<file path="src/rtl/fm_ram_pkg.sv">
// rtl/fm_ram_pkg.sv - shared defaults and word type for the feature-map RAM
package fm_ram_pkg;

  localparam int FM_RAM_ENTRIES_DEF   = 128;
  localparam int FM_RAM_DATA_BITS_DEF = 8;

  typedef logic [FM_RAM_DATA_BITS_DEF-1:0] fm_word_t;

endpackage

</file>
<file path="src/rtl/fm_ram_array.sv">
// rtl/fm_ram_array.sv - flop storage with whole-array sync clear and raw read mux
module fm_ram_array
  import fm_ram_pkg::*;
#(
  parameter int ENTRIES   = FM_RAM_ENTRIES_DEF,
  parameter int DATA_BITS = FM_RAM_DATA_BITS_DEF,
  parameter int ADDR_BITS = $clog2(ENTRIES)
) (
  input  logic                 clk,
  input  logic                 rst_n,
  input  logic                 we,
  input  logic [ADDR_BITS-1:0] addr,
  input  logic [DATA_BITS-1:0] wdata,
  output logic [DATA_BITS-1:0] rdata
);

  // Flops rather than block RAM: every entry must clear on one reset edge.
  logic [DATA_BITS-1:0] mem [ENTRIES];

  // Clear all entries while in reset, otherwise apply the (range-qualified) write.
  always_ff @(posedge clk) begin
    if (!rst_n) begin
      for (int i = 0; i < ENTRIES; i++) begin
        mem[i] <= '0;
      end
    end else if (we) begin
      mem[addr] <= wdata;
    end
  end

  // Raw read value; the caller masks addresses beyond ENTRIES.
  assign rdata = mem[addr];

endmodule

</file>
<file path="src/rtl/fm_ram.sv">
// rtl/fm_ram.sv - single-port feature-map RAM, 1-cycle registered read (macro FM_RAM_BYPASS_EN selects write-first)
module fm_ram
  import fm_ram_pkg::*;
#(
  parameter int ENTRIES   = FM_RAM_ENTRIES_DEF,
  parameter int DATA_BITS = FM_RAM_DATA_BITS_DEF
) (
  input  logic                         in_clk,
  input  logic                         in_rst_n,
  input  logic [$clog2(ENTRIES)-1:0]   in_addr,
  input  logic                         in_we,
  input  logic [DATA_BITS-1:0]         in_wdata,
  output logic [DATA_BITS-1:0]         out_rdata
);

  localparam int ADDR_BITS = $clog2(ENTRIES);

  logic                 in_range;
  logic                 wr_en;
  logic [DATA_BITS-1:0] raw_rdata;

  // Non-power-of-two sizes leave address codes with no backing entry.
  assign in_range = (int'(in_addr) < ENTRIES);
  assign wr_en    = in_we && in_range;

  fm_ram_array #(
    .ENTRIES   (ENTRIES),
    .DATA_BITS (DATA_BITS),
    .ADDR_BITS (ADDR_BITS)
  ) u_array (
    .clk   (in_clk),
    .rst_n (in_rst_n),
    .we    (wr_en),
    .addr  (in_addr),
    .wdata (in_wdata),
    .rdata (raw_rdata)
  );

  // Registered read: zero in reset or out of range, otherwise old (or bypassed) contents.
  always_ff @(posedge in_clk) begin
    if (!in_rst_n) begin
      out_rdata <= '0;
    end else if (!in_range) begin
      out_rdata <= '0;
`ifdef FM_RAM_BYPASS_EN
    end else if (in_we) begin
      out_rdata <= in_wdata;
`endif
    end else begin
      out_rdata <= raw_rdata;
    end
  end

endmodule

</file>
<file path="config.mk">
export PLATFORM = asap7
export DESIGN_NAME = fm_ram
export DESIGN_NICKNAME = d
export VERILOG_FILES = /design/src/rtl/fm_ram_pkg.sv /design/src/rtl/fm_ram_array.sv /design/src/rtl/fm_ram.sv
export SDC_FILE = /design/constraint.sdc
export NUM_CORES = 1
export LEC_CHECK = 0
export ABC_AREA = 1
export BUFFER_PORTS_ARGS = -buffer_cell BUFx2_ASAP7_75t_R
export CORE_MARGIN = 1.5
export CORE_UTILIZATION = 57
export CORNER = BC
export DETAILED_ROUTE_END_ITERATION = 8
export PLACE_DENSITY = 0.75
export SLEW_MARGIN = 20
export SYNTH_ARGS = -nofsm -noshare
export SYNTH_HDL_FRONTEND = slang
export SYNTH_HIERARCHICAL = 1
export SYNTH_MINIMUM_KEEP_SIZE = 0
export SYNTH_SLANG_ARGS = --single-unit
export TNS_END_PERCENT = 50
</file>
<file path="constraint.sdc">
# times in ps, capacitances in fF
create_clock -name in_clk -period 180 [get_ports in_clk]
set_input_delay 9 -clock in_clk [delete_from_list [all_inputs] [get_ports in_clk]]
set_output_delay 9 -clock in_clk [all_outputs]
set_load 1 [all_outputs]
</file>
# Word-level counts from Yosys, hierarchy flattened
# Memory sizes are Yosys's and may differ from the RTL's. A register that Yosys moved wholly into a read port is not among the register bits.
# Index checks and enable logic that the tools add are counted.
[word_totals] mem_bits_rw=1024 regBits=0 n_memories=1 latch_bits=0 romBits=0 word_cells=10
[classes] n_mux=7 shifts=0 n_reduce_logical=2 mul=0 order_cmp=0 bitwise_logic=0 n_eq_ne=0 div_mod_pow=0 n_addsub=0
[mem_list] memory="u_array.mem" words=128 width=8 read_ports=1 rd_clocked_by_memory_dff=1 write_ports=128 line_no="fm_ram_array.sv:18" source="logic [DATA_BITS-1:0] mem [ENTRIES];"
[ops] cell="two-way mux 8 bit" count=1
[ops] cell="OR reduction 8 bit" count=1
[ops] cell="two-way mux 7 bit" count=1
[ops] cell="two-way mux 1 bit" count=5
[ops] cell="zero test 1 bit" count=1

# Logic depth before layout (Yosys ltp)
# Gate-level depths: netlist of the first run.
[depth] word_depth=5 depth_mapped=14

# By module
# Netlist of the first run, hierarchy kept.
[modules_own_cells] module="fm_ram_array" area_per_inst_um2=736.829 seq_area_each_um2=298.598 instances=1 cells_each=5865
[modules_own_cells] module="fm_ram" area_per_inst_um2=3.383 seq_area_each_um2=2.333 instances=1 cells_each=24

# Least setup slack after synthesis of the first run
# No wires, ideal clock.
[synth_timing] path_type="in2reg" start="in in_addr[0]" end="reg out_rdata[5], read port of u_array.mem" path_stages=14 required_ps=165.0 arrival_ps=172.9 setup_slack_ps=-7.9 n_path_buf=4 setup_ps=15.0 path_cell_list="BUFx6f INVx3 BUFx12f BUFx12f BUFx4f NAND2x1 AOI21x1 OAI21x1 AOI21x1 NOR2x1 AOI21x1 NOR2x1 NAND2x1 AND2x2"
[synth_lines] element="start, declared" line_no="fm_ram.sv:10" source="input logic [$clog2(ENTRIES)-1:0] in_addr,"
[synth_lines] element="end, declared" line_no="fm_ram.sv:13" source="output logic [DATA_BITS-1:0] out_rdata"

==> results by group, run 1 <==
Die
  – I/O Pins: 26
  – Die area: 1524 sq um
  – Initial Utilization: between 50% and 60%
  – Die width: 39.04 um
  – Total core area: around 1300 sq um
  – Die Y: between 30 and 40 um
  – Num rows: 133

Drt
  – Via count: 53980
  – Post-DRT Antenna Nets: 0
  – Drt via density: approximately 8.4
  – Final WL: 17710 um
  – First-pass detailed-route iteration total: 5
  – Iteration-0 DRC Markers: roughly 1500
  – DRC Markers: 0
  – Routed WL per cell: roughly 2.8 um

Power and ir drop
  – Clk pwr share: 38.4%
  – Switching power: about 4 mW
  – Power Density: 20620 nW/um^2
  – Combinational Power Share: between 8 and 9%
  – Sw frac: 24.94%
  – Flop pwr share: between 50% and 60%
  – Leak: roughly 510 nW
  – Peak supply drop: 9.552 mV
  – Cell-internal power: 12.32 mW

Timing
  – Setup violators final: 4
  – Fin Setup TNS: -9.697 ps
  – Hold Fails Final Rpt: 0
  – Final hold slack: 9.647 ps
  – RSZ-0062 raised after global routing: yes
  – Final Cycle Share: 101.9%
  – Post-layout min period: 183.5 ps
  – Slew Viols, Final: 0
  – Actual slew at the worst max-slew pin: roughly 150 ps
  – Fmax achieved: ~5.5 GHz
  – Setup ws final: -3.459 ps
  – Max-Slew Margin vs Limit: 52.35%
  – Clock skew: 9.251 ps

Worst setup path
  – Worst setup EP type: register
  – Worst Path Arrival: 253 ps
  – Crit-path max FO: 2
  – Startpoint Class: register
  – Worst EP required: 249 ps
  – Type of the worst setup path: reg2reg

Outcome
  – Failing checks: setup timing
  – Outcome: finished with violations

Clocking
  – Htree depth: 2
  – Root Driver: BUFx8
  – Post-cts resize count: 0
  – Sink Count: 1032
  – CTS Buf Count: 52
  – Max Root-Sink Buffers: 3
  – Clock latency on the worst-skew pair: roughly 84 ps
  – CTS tree: built
  – Clock-pin slew on the worst setup and hold paths: ~17 ps

Final layout
  – Area of the multi-input gates: 349.4 sq um
  – Share of layout cells above drive strength 1: 18.41%
  – Nets: 6049
  – Number of diodes: 0
  – Fill cells: 6465
  – Non-Filler Instances: 6402
  – Register area: 300.9 sq um
  – Area growth from synthesis to layout: 7.524%

Yosys
  – Synth Area per Inst: 0.1257 sq um
  – Seq/Total Area, Yosys: roughly 41%
  – Syn nets: 5907
  – Post-synth top cells: 1051 x INVx1, 1032 x DFFHQNx1, 768 x AO32x1
  – Synth top area cells: DFFHQNx1 41%, AO32x1 12%, AOI21x1 8.1%, NOR2x1 6.8%, NAND2x1 6.8%
  – Synth Flop Type: DFFHQNx1
  – Synth unique cells: 30
  – Yosys Warn Count: 33
  – Seq cells post-synth: 1032
  – Largest area contributor in the netlist: DFFHQNx1
  – Synth Cell Area: 740.2 sq um
  – Cells after Synth: between 5000 and 6000
  – Yosys top cell area share: 40.65%
  – Top-count cell post-synth: INVx1
  – Ys async rst share: 0%

Global routing
  – Vias in the first global route: 46730
  – All-Layer GR Usage: 13.50%
  – First-pass GRT wire length: 26360 um
  – Largest net degree at the start of global routing: 49
  – GRT overflow: 0

Placement
  – Post-Place Cells: 6255
  – Port Buf Inserts: 25
  – Global placement routability congestion: 0.5997
  – DP HPWL: 12390 um

Run
  – MaxCap Viol Count: 0

Worst hold path
  – Hold/Removal Path Class: in2reg
[timing repair]
item | in CTS | in global routing
hold buffers | 53 | 0
endpoints found under the setup margin | 3 | 8
setup buffers | 2 | 0
hold endpoints to repair | 896 | 0
pin swaps | 7 | 18
[final timing paths]
check | from | to | slack [ps] | depth (start not counted)
setup reg to reg | u_array/mem[120][3] | out_rdata[3] | -3 | 9
hold / removal | in_rst_n | u_array/mem[37][7] | 10 | 5
hold reg to reg | u_array/mem[73][7] | u_array/mem[73][7] | 44 | 2
setup / recovery | u_array/mem[120][3] | out_rdata[3] | -3 | 9
[layer usage]
layer / track usage, % / wire length, um
M2: 32.99 / 6192
M7: 0 / 0
M5: 1.504 / 249
M6: 0 / 13
M4: 2.513 / 2361
M3: 28.33 / 8888
[state kept, by name (all words and copies together), names as in the netlist]
signal	flops
u_array/mem	1024
out_rdata	8
[cells by family (layout without fill, tap and decap cells)]
group                  after synthesis  count (layout)  share of synthesized area [%]
AOI/OAI and AO/OA                 2013            2013                          32.05
buffers and inverters             1596            1776                          12.18
and+or+nand+nor                   1248            1248                          15.12
DFF                               1032            1032                          40.65
[layout by cell type, fill, tap and decap left out, drive strengths merged, types with 8 or more instances in the layout]
cell and n:
INV 1073, DFFHQN 1032, AO32 768, BUF 701
NAND2 582, NOR2 575, AOI21 516, AO22 256
OAI21 240, OA21 217, AND2 68, AOI211 13
AND3 8
[metrics by stage]
stage / util, % / cell area, sq um / setup slack (ps) / total power, mW
after floorplan: - / 744.9 / -2.404 / 10.01
after global placement: 59.53 / 770.0 / -54.94 / 10.36
after detailed placement: 59.53 / 770.0 / -53.57 / 10.37
after CTS: 61.54 / 795.9 / 0.4733 / 16.41
after global routing: 61.54 / 795.9 / -6.450 / 16.67
final: 61.54 / 795.9 / -3.459 / 16.41
[power groups by stage]
stage	logic (mW)	registers, mW	clock network, mW
floorplan	1.04	8.97	0
global placement	1.39	8.97	0
detailed placement	1.39	8.97	0
CTS	1.42	8.68	6.31
global route	1.48	8.66	6.54
finish	1.44	8.67	6.31
[critical path, stage by stage, from the launching register on]
cell and delay [ps]:
DFFHQNx1 41, NOR2x1 11, OA21x2 18, OAI21x1 9, AOI21x1 12, NOR2x1 14
AOI21x1 18, NOR2x1 16, NAND2x1 13, AND2x2 16
[cell type report]
| type | count | area share [%] |
|---|---|---|
| multi-input cells | 3261 | 43.90 |
| inverters | 1065 | 5.937 |
| well taps | 333 | 1.220 |
| flip-flops and latches | 1032 | 37.81 |
| repair buffers | 619 | 8.383 |
| clock buffers | 82 | 2.598 |
| clock inverters | 10 | 0.1484 |
Power figures use the tool's default switching activity.
==> inputs of run 2 (changes only) <==
--- a/config.mk
+++ b/config.mk
@@ -8,10 +8,10 @@
 export ABC_AREA = 1
 export BUFFER_PORTS_ARGS = -buffer_cell BUFx2_ASAP7_75t_R
 export CORE_MARGIN = 1.5
-export CORE_UTILIZATION = 57
+export CORE_UTILIZATION = 45
 export CORNER = BC
 export DETAILED_ROUTE_END_ITERATION = 8
-export PLACE_DENSITY = 0.75
+export PLACE_DENSITY = 0.62
 export SLEW_MARGIN = 20
 export SYNTH_ARGS = -nofsm -noshare
 export SYNTH_HDL_FRONTEND = slang
==> run 2 against run 1 <==
- the run still ends with setup timing unresolved
- worst setup slack got worse by 2.2 ps
- register-to-register slack got worse by 2 ps
- worst hold slack improved by 0.37 ps
- routed wire length rose by 4.6%
- core utilization fell by 12 points
- flip-flop and latch count did not move
- first-iteration DRC count fell by 15%
- critical endpoint unchanged
- largest power group unchanged
- highest routed layer is now M5
==> results by group, run 2 (synthesis results as in run 1) <==
Die
  – Initial Utilization: a little under half
  – Die area: 1897 sq um
  – Die Y: 43.56 um
  – Total core area: 1629 sq um
  – I/O Pins: 26
  – Die width: 43.56 um
  – Num rows: 149

Worst setup path
  – Type of the worst setup path: reg2reg
  – WP buf/inv: 0
  – Startpoint Class: register
  – Worst Path Arrival: roughly 260 ps
  – Worst Reg-to-Reg Cells: 9
  – CP Depth: 9
  – Crit-path cells: NOR2x1 > OA21x2 > OAI21x1 > AOI21x1 > NOR2x1 > AOI21x1 > NOR2x1 > NAND2x1 > AND2x2
  – Worst setup EP type: register
  – Critical Path Start: u_array/mem[54][3]
  – Start of the worst register-to-register path: u_array/mem[54][3]
  – R2r endpoint: out_rdata[3]
  – Worst EP required: ~250 ps
  – Crit path largest cell delay: 40 ps
  – Crit-path most repeated cell: NOR2x1
  – Crit-path max FO: 2
  – Worst setup path end: out_rdata[3]
  – R2r setup slk: -6 ps
  – Crit path max-delay family: simple AND/OR/NAND/NOR gates
  – Slowest CP cell: DFFHQNx1

Clocking
  – Sink Count: 1032
  – Htree depth: 2
  – Max Root-Sink Buffers: 3
  – CTS Buf Count: 54
  – CTS tree: built
  – Clock latency on the worst-skew pair: 87 ps
  – Root Driver: BUFx8
  – Postcts setup bufs: 0
  – Clock-pin slew on the worst setup and hold paths: 16 ps

Timing
  – Setup ws final: -5.685 ps
  – Actual slew at the worst max-slew pin: about 160 ps
  – Clock skew: 11.87 ps
  – Slew Viols, Final: 0
  – Setup violators final: 7
  – Final hold slack: roughly 10 ps
  – Max-Slew Margin vs Limit: 50.24%
  – Post-layout min period: 185.7 ps
  – Final Cycle Share: 103.2%
  – Hold Fails Final Rpt: 0
  – Fin Setup TNS: -15.69 ps
  – RSZ-0062 raised after global routing: yes
  – Fmax achieved: 5.385 GHz

Placement
  – Port Buf Inserts: 25
  – Placed cell areas: roughly 770 sq um
  – DP HPWL: 12780 um
  – Post-Place Cells: approximately 6300
  – Pre-CTS setup slack: -68.67 ps
  – Global placement routability congestion: 0.5906

Final layout
  – Number of diodes: 0
  – Commonest non-fill, non-tap cell in the layout: INVx1
  – Top flop regs: u_array/mem (1024), out_rdata (8)
  – Biggest register: u_array/mem
  – Most frequent cells in the layout: 1048 x INVx1, 1031 x DFFHQNx1, 768 x AO32x1
  – Fill cells: between 8000 and 9000
  – Area growth from synthesis to layout: 8.334%
  – Non-Filler Instances: 6449
  – Finished layout cell area: roughly 800 sq um
  – Final core occ: 49.22%
  – Share of layout cells above drive strength 1: 18.53%
  – Nets: 6050
  – Max FFs per register: between 1000 and 1500

Global routing
  – All-Layer GR Usage: a little under an eighth
  – GRT overflow: 0
  – Vias in the first global route: 46450
  – Largest net degree at the start of global routing: 57
  – First-pass GRT wire length: 27270 um

Power and ir drop
  – Final Power: 17.17 mW
  – Leak: 515.9 nW
  – Power Density: 21420 nW/um^2
  – Peak supply drop: approximately 12 mV

Drt
  – DR top layer: M5
  – First-pass detailed-route iteration total: 4
  – Iteration-0 DRC Markers: 1306
  – Via count: around 54000
  – M4 wire length: 1750 um
  – Routed WL per cell: around 2.9 um
  – Drt via density: 8.355
  – Final WL: 18520 um
  – Post-DRT Antenna Nets: 0
  – Routed length on M2: about 7300 um
  – DR WL M3: 9271 um
  – DRC Markers: 0

Worst hold path
  – Hold/Removal Path Class: in2reg

Run
  – MaxCap Viol Count: 0

Outcome
  – Failing checks: setup timing
  – Outcome: finished with violations
run 2: cell count changes in the layout (fill, tap and decap cells not counted), moves of 2 or more:
cell          previous run  this run
CKINVDCx5p33             0         3
BUFx2                   85        80
BUFx3                  325       310
INVx5                    3         7
BUFx12                   7         9
BUFx24                   5        11
BUFx6f                 213       225
BUFx4f                  10         8
run 2: cell type report:
type                       instances  area (sq um)  share of cell area, %
clock buffer                      82         23.34                  2.911
clock inverter                    18         2.726                 0.3400
inverter                        1065         47.27                  5.895
multi-input combinational       3261         349.4                  43.58
sequential                      1032         300.9                  37.53
tap                              373         10.88                  1.356
timing repair buffer             618         67.30                  8.393
run 2: per-layer routing:
layer  GRT usage, %  vias up
M7                0        -
M6                0        0
M5            1.154        0
M4            1.821      196
M3            23.69     3139
M2            28.01    30300
M1                -    20250
run 2: power breakdown:
part	switching, mW	total, mW	internal (mW)
Clock	3.27	7.05	3.79
Sequential	0.0105	8.67	8.66
Combinational	1.02	1.45	0.434
Total	4.30	17.2	12.9
run 2: what timing repair did:
action,in CTS,in global routing
hold buffers,56,0
endpoints found under the hold margin,930,0
endpoints found under the setup margin,7,8
resized for setup,2,1
gates cloned,0,0
pin swaps,9,12
run 2: how the worst min path moves through the flow:
stage | startpoint | end | slack (ps) | cells past startpoint
after floorplan | in_rst_n | out_rdata[6] | 11 | 1
after global placement | u_array/mem[97][6] | u_array/mem[97][6] | 43 | 2
after detailed placement | u_array/mem[99][6] | u_array/mem[99][6] | 43 | 2
after CTS | in_addr[4] | u_array/mem[25][3] | 0.6 | 6
after global routing | in_addr[4] | u_array/mem[25][3] | 3 | 6
final | in_addr[6] | out_rdata[6] | 10 | 8
run 2: tightest hold or removal path, stage by stage:
cell and delay (ps):
BUFx2 11, BUFx2 13, BUFx2 18, BUFx2 17, BUFx3 12, OAI21x1 6, NAND2x1 5, AND2x2 14
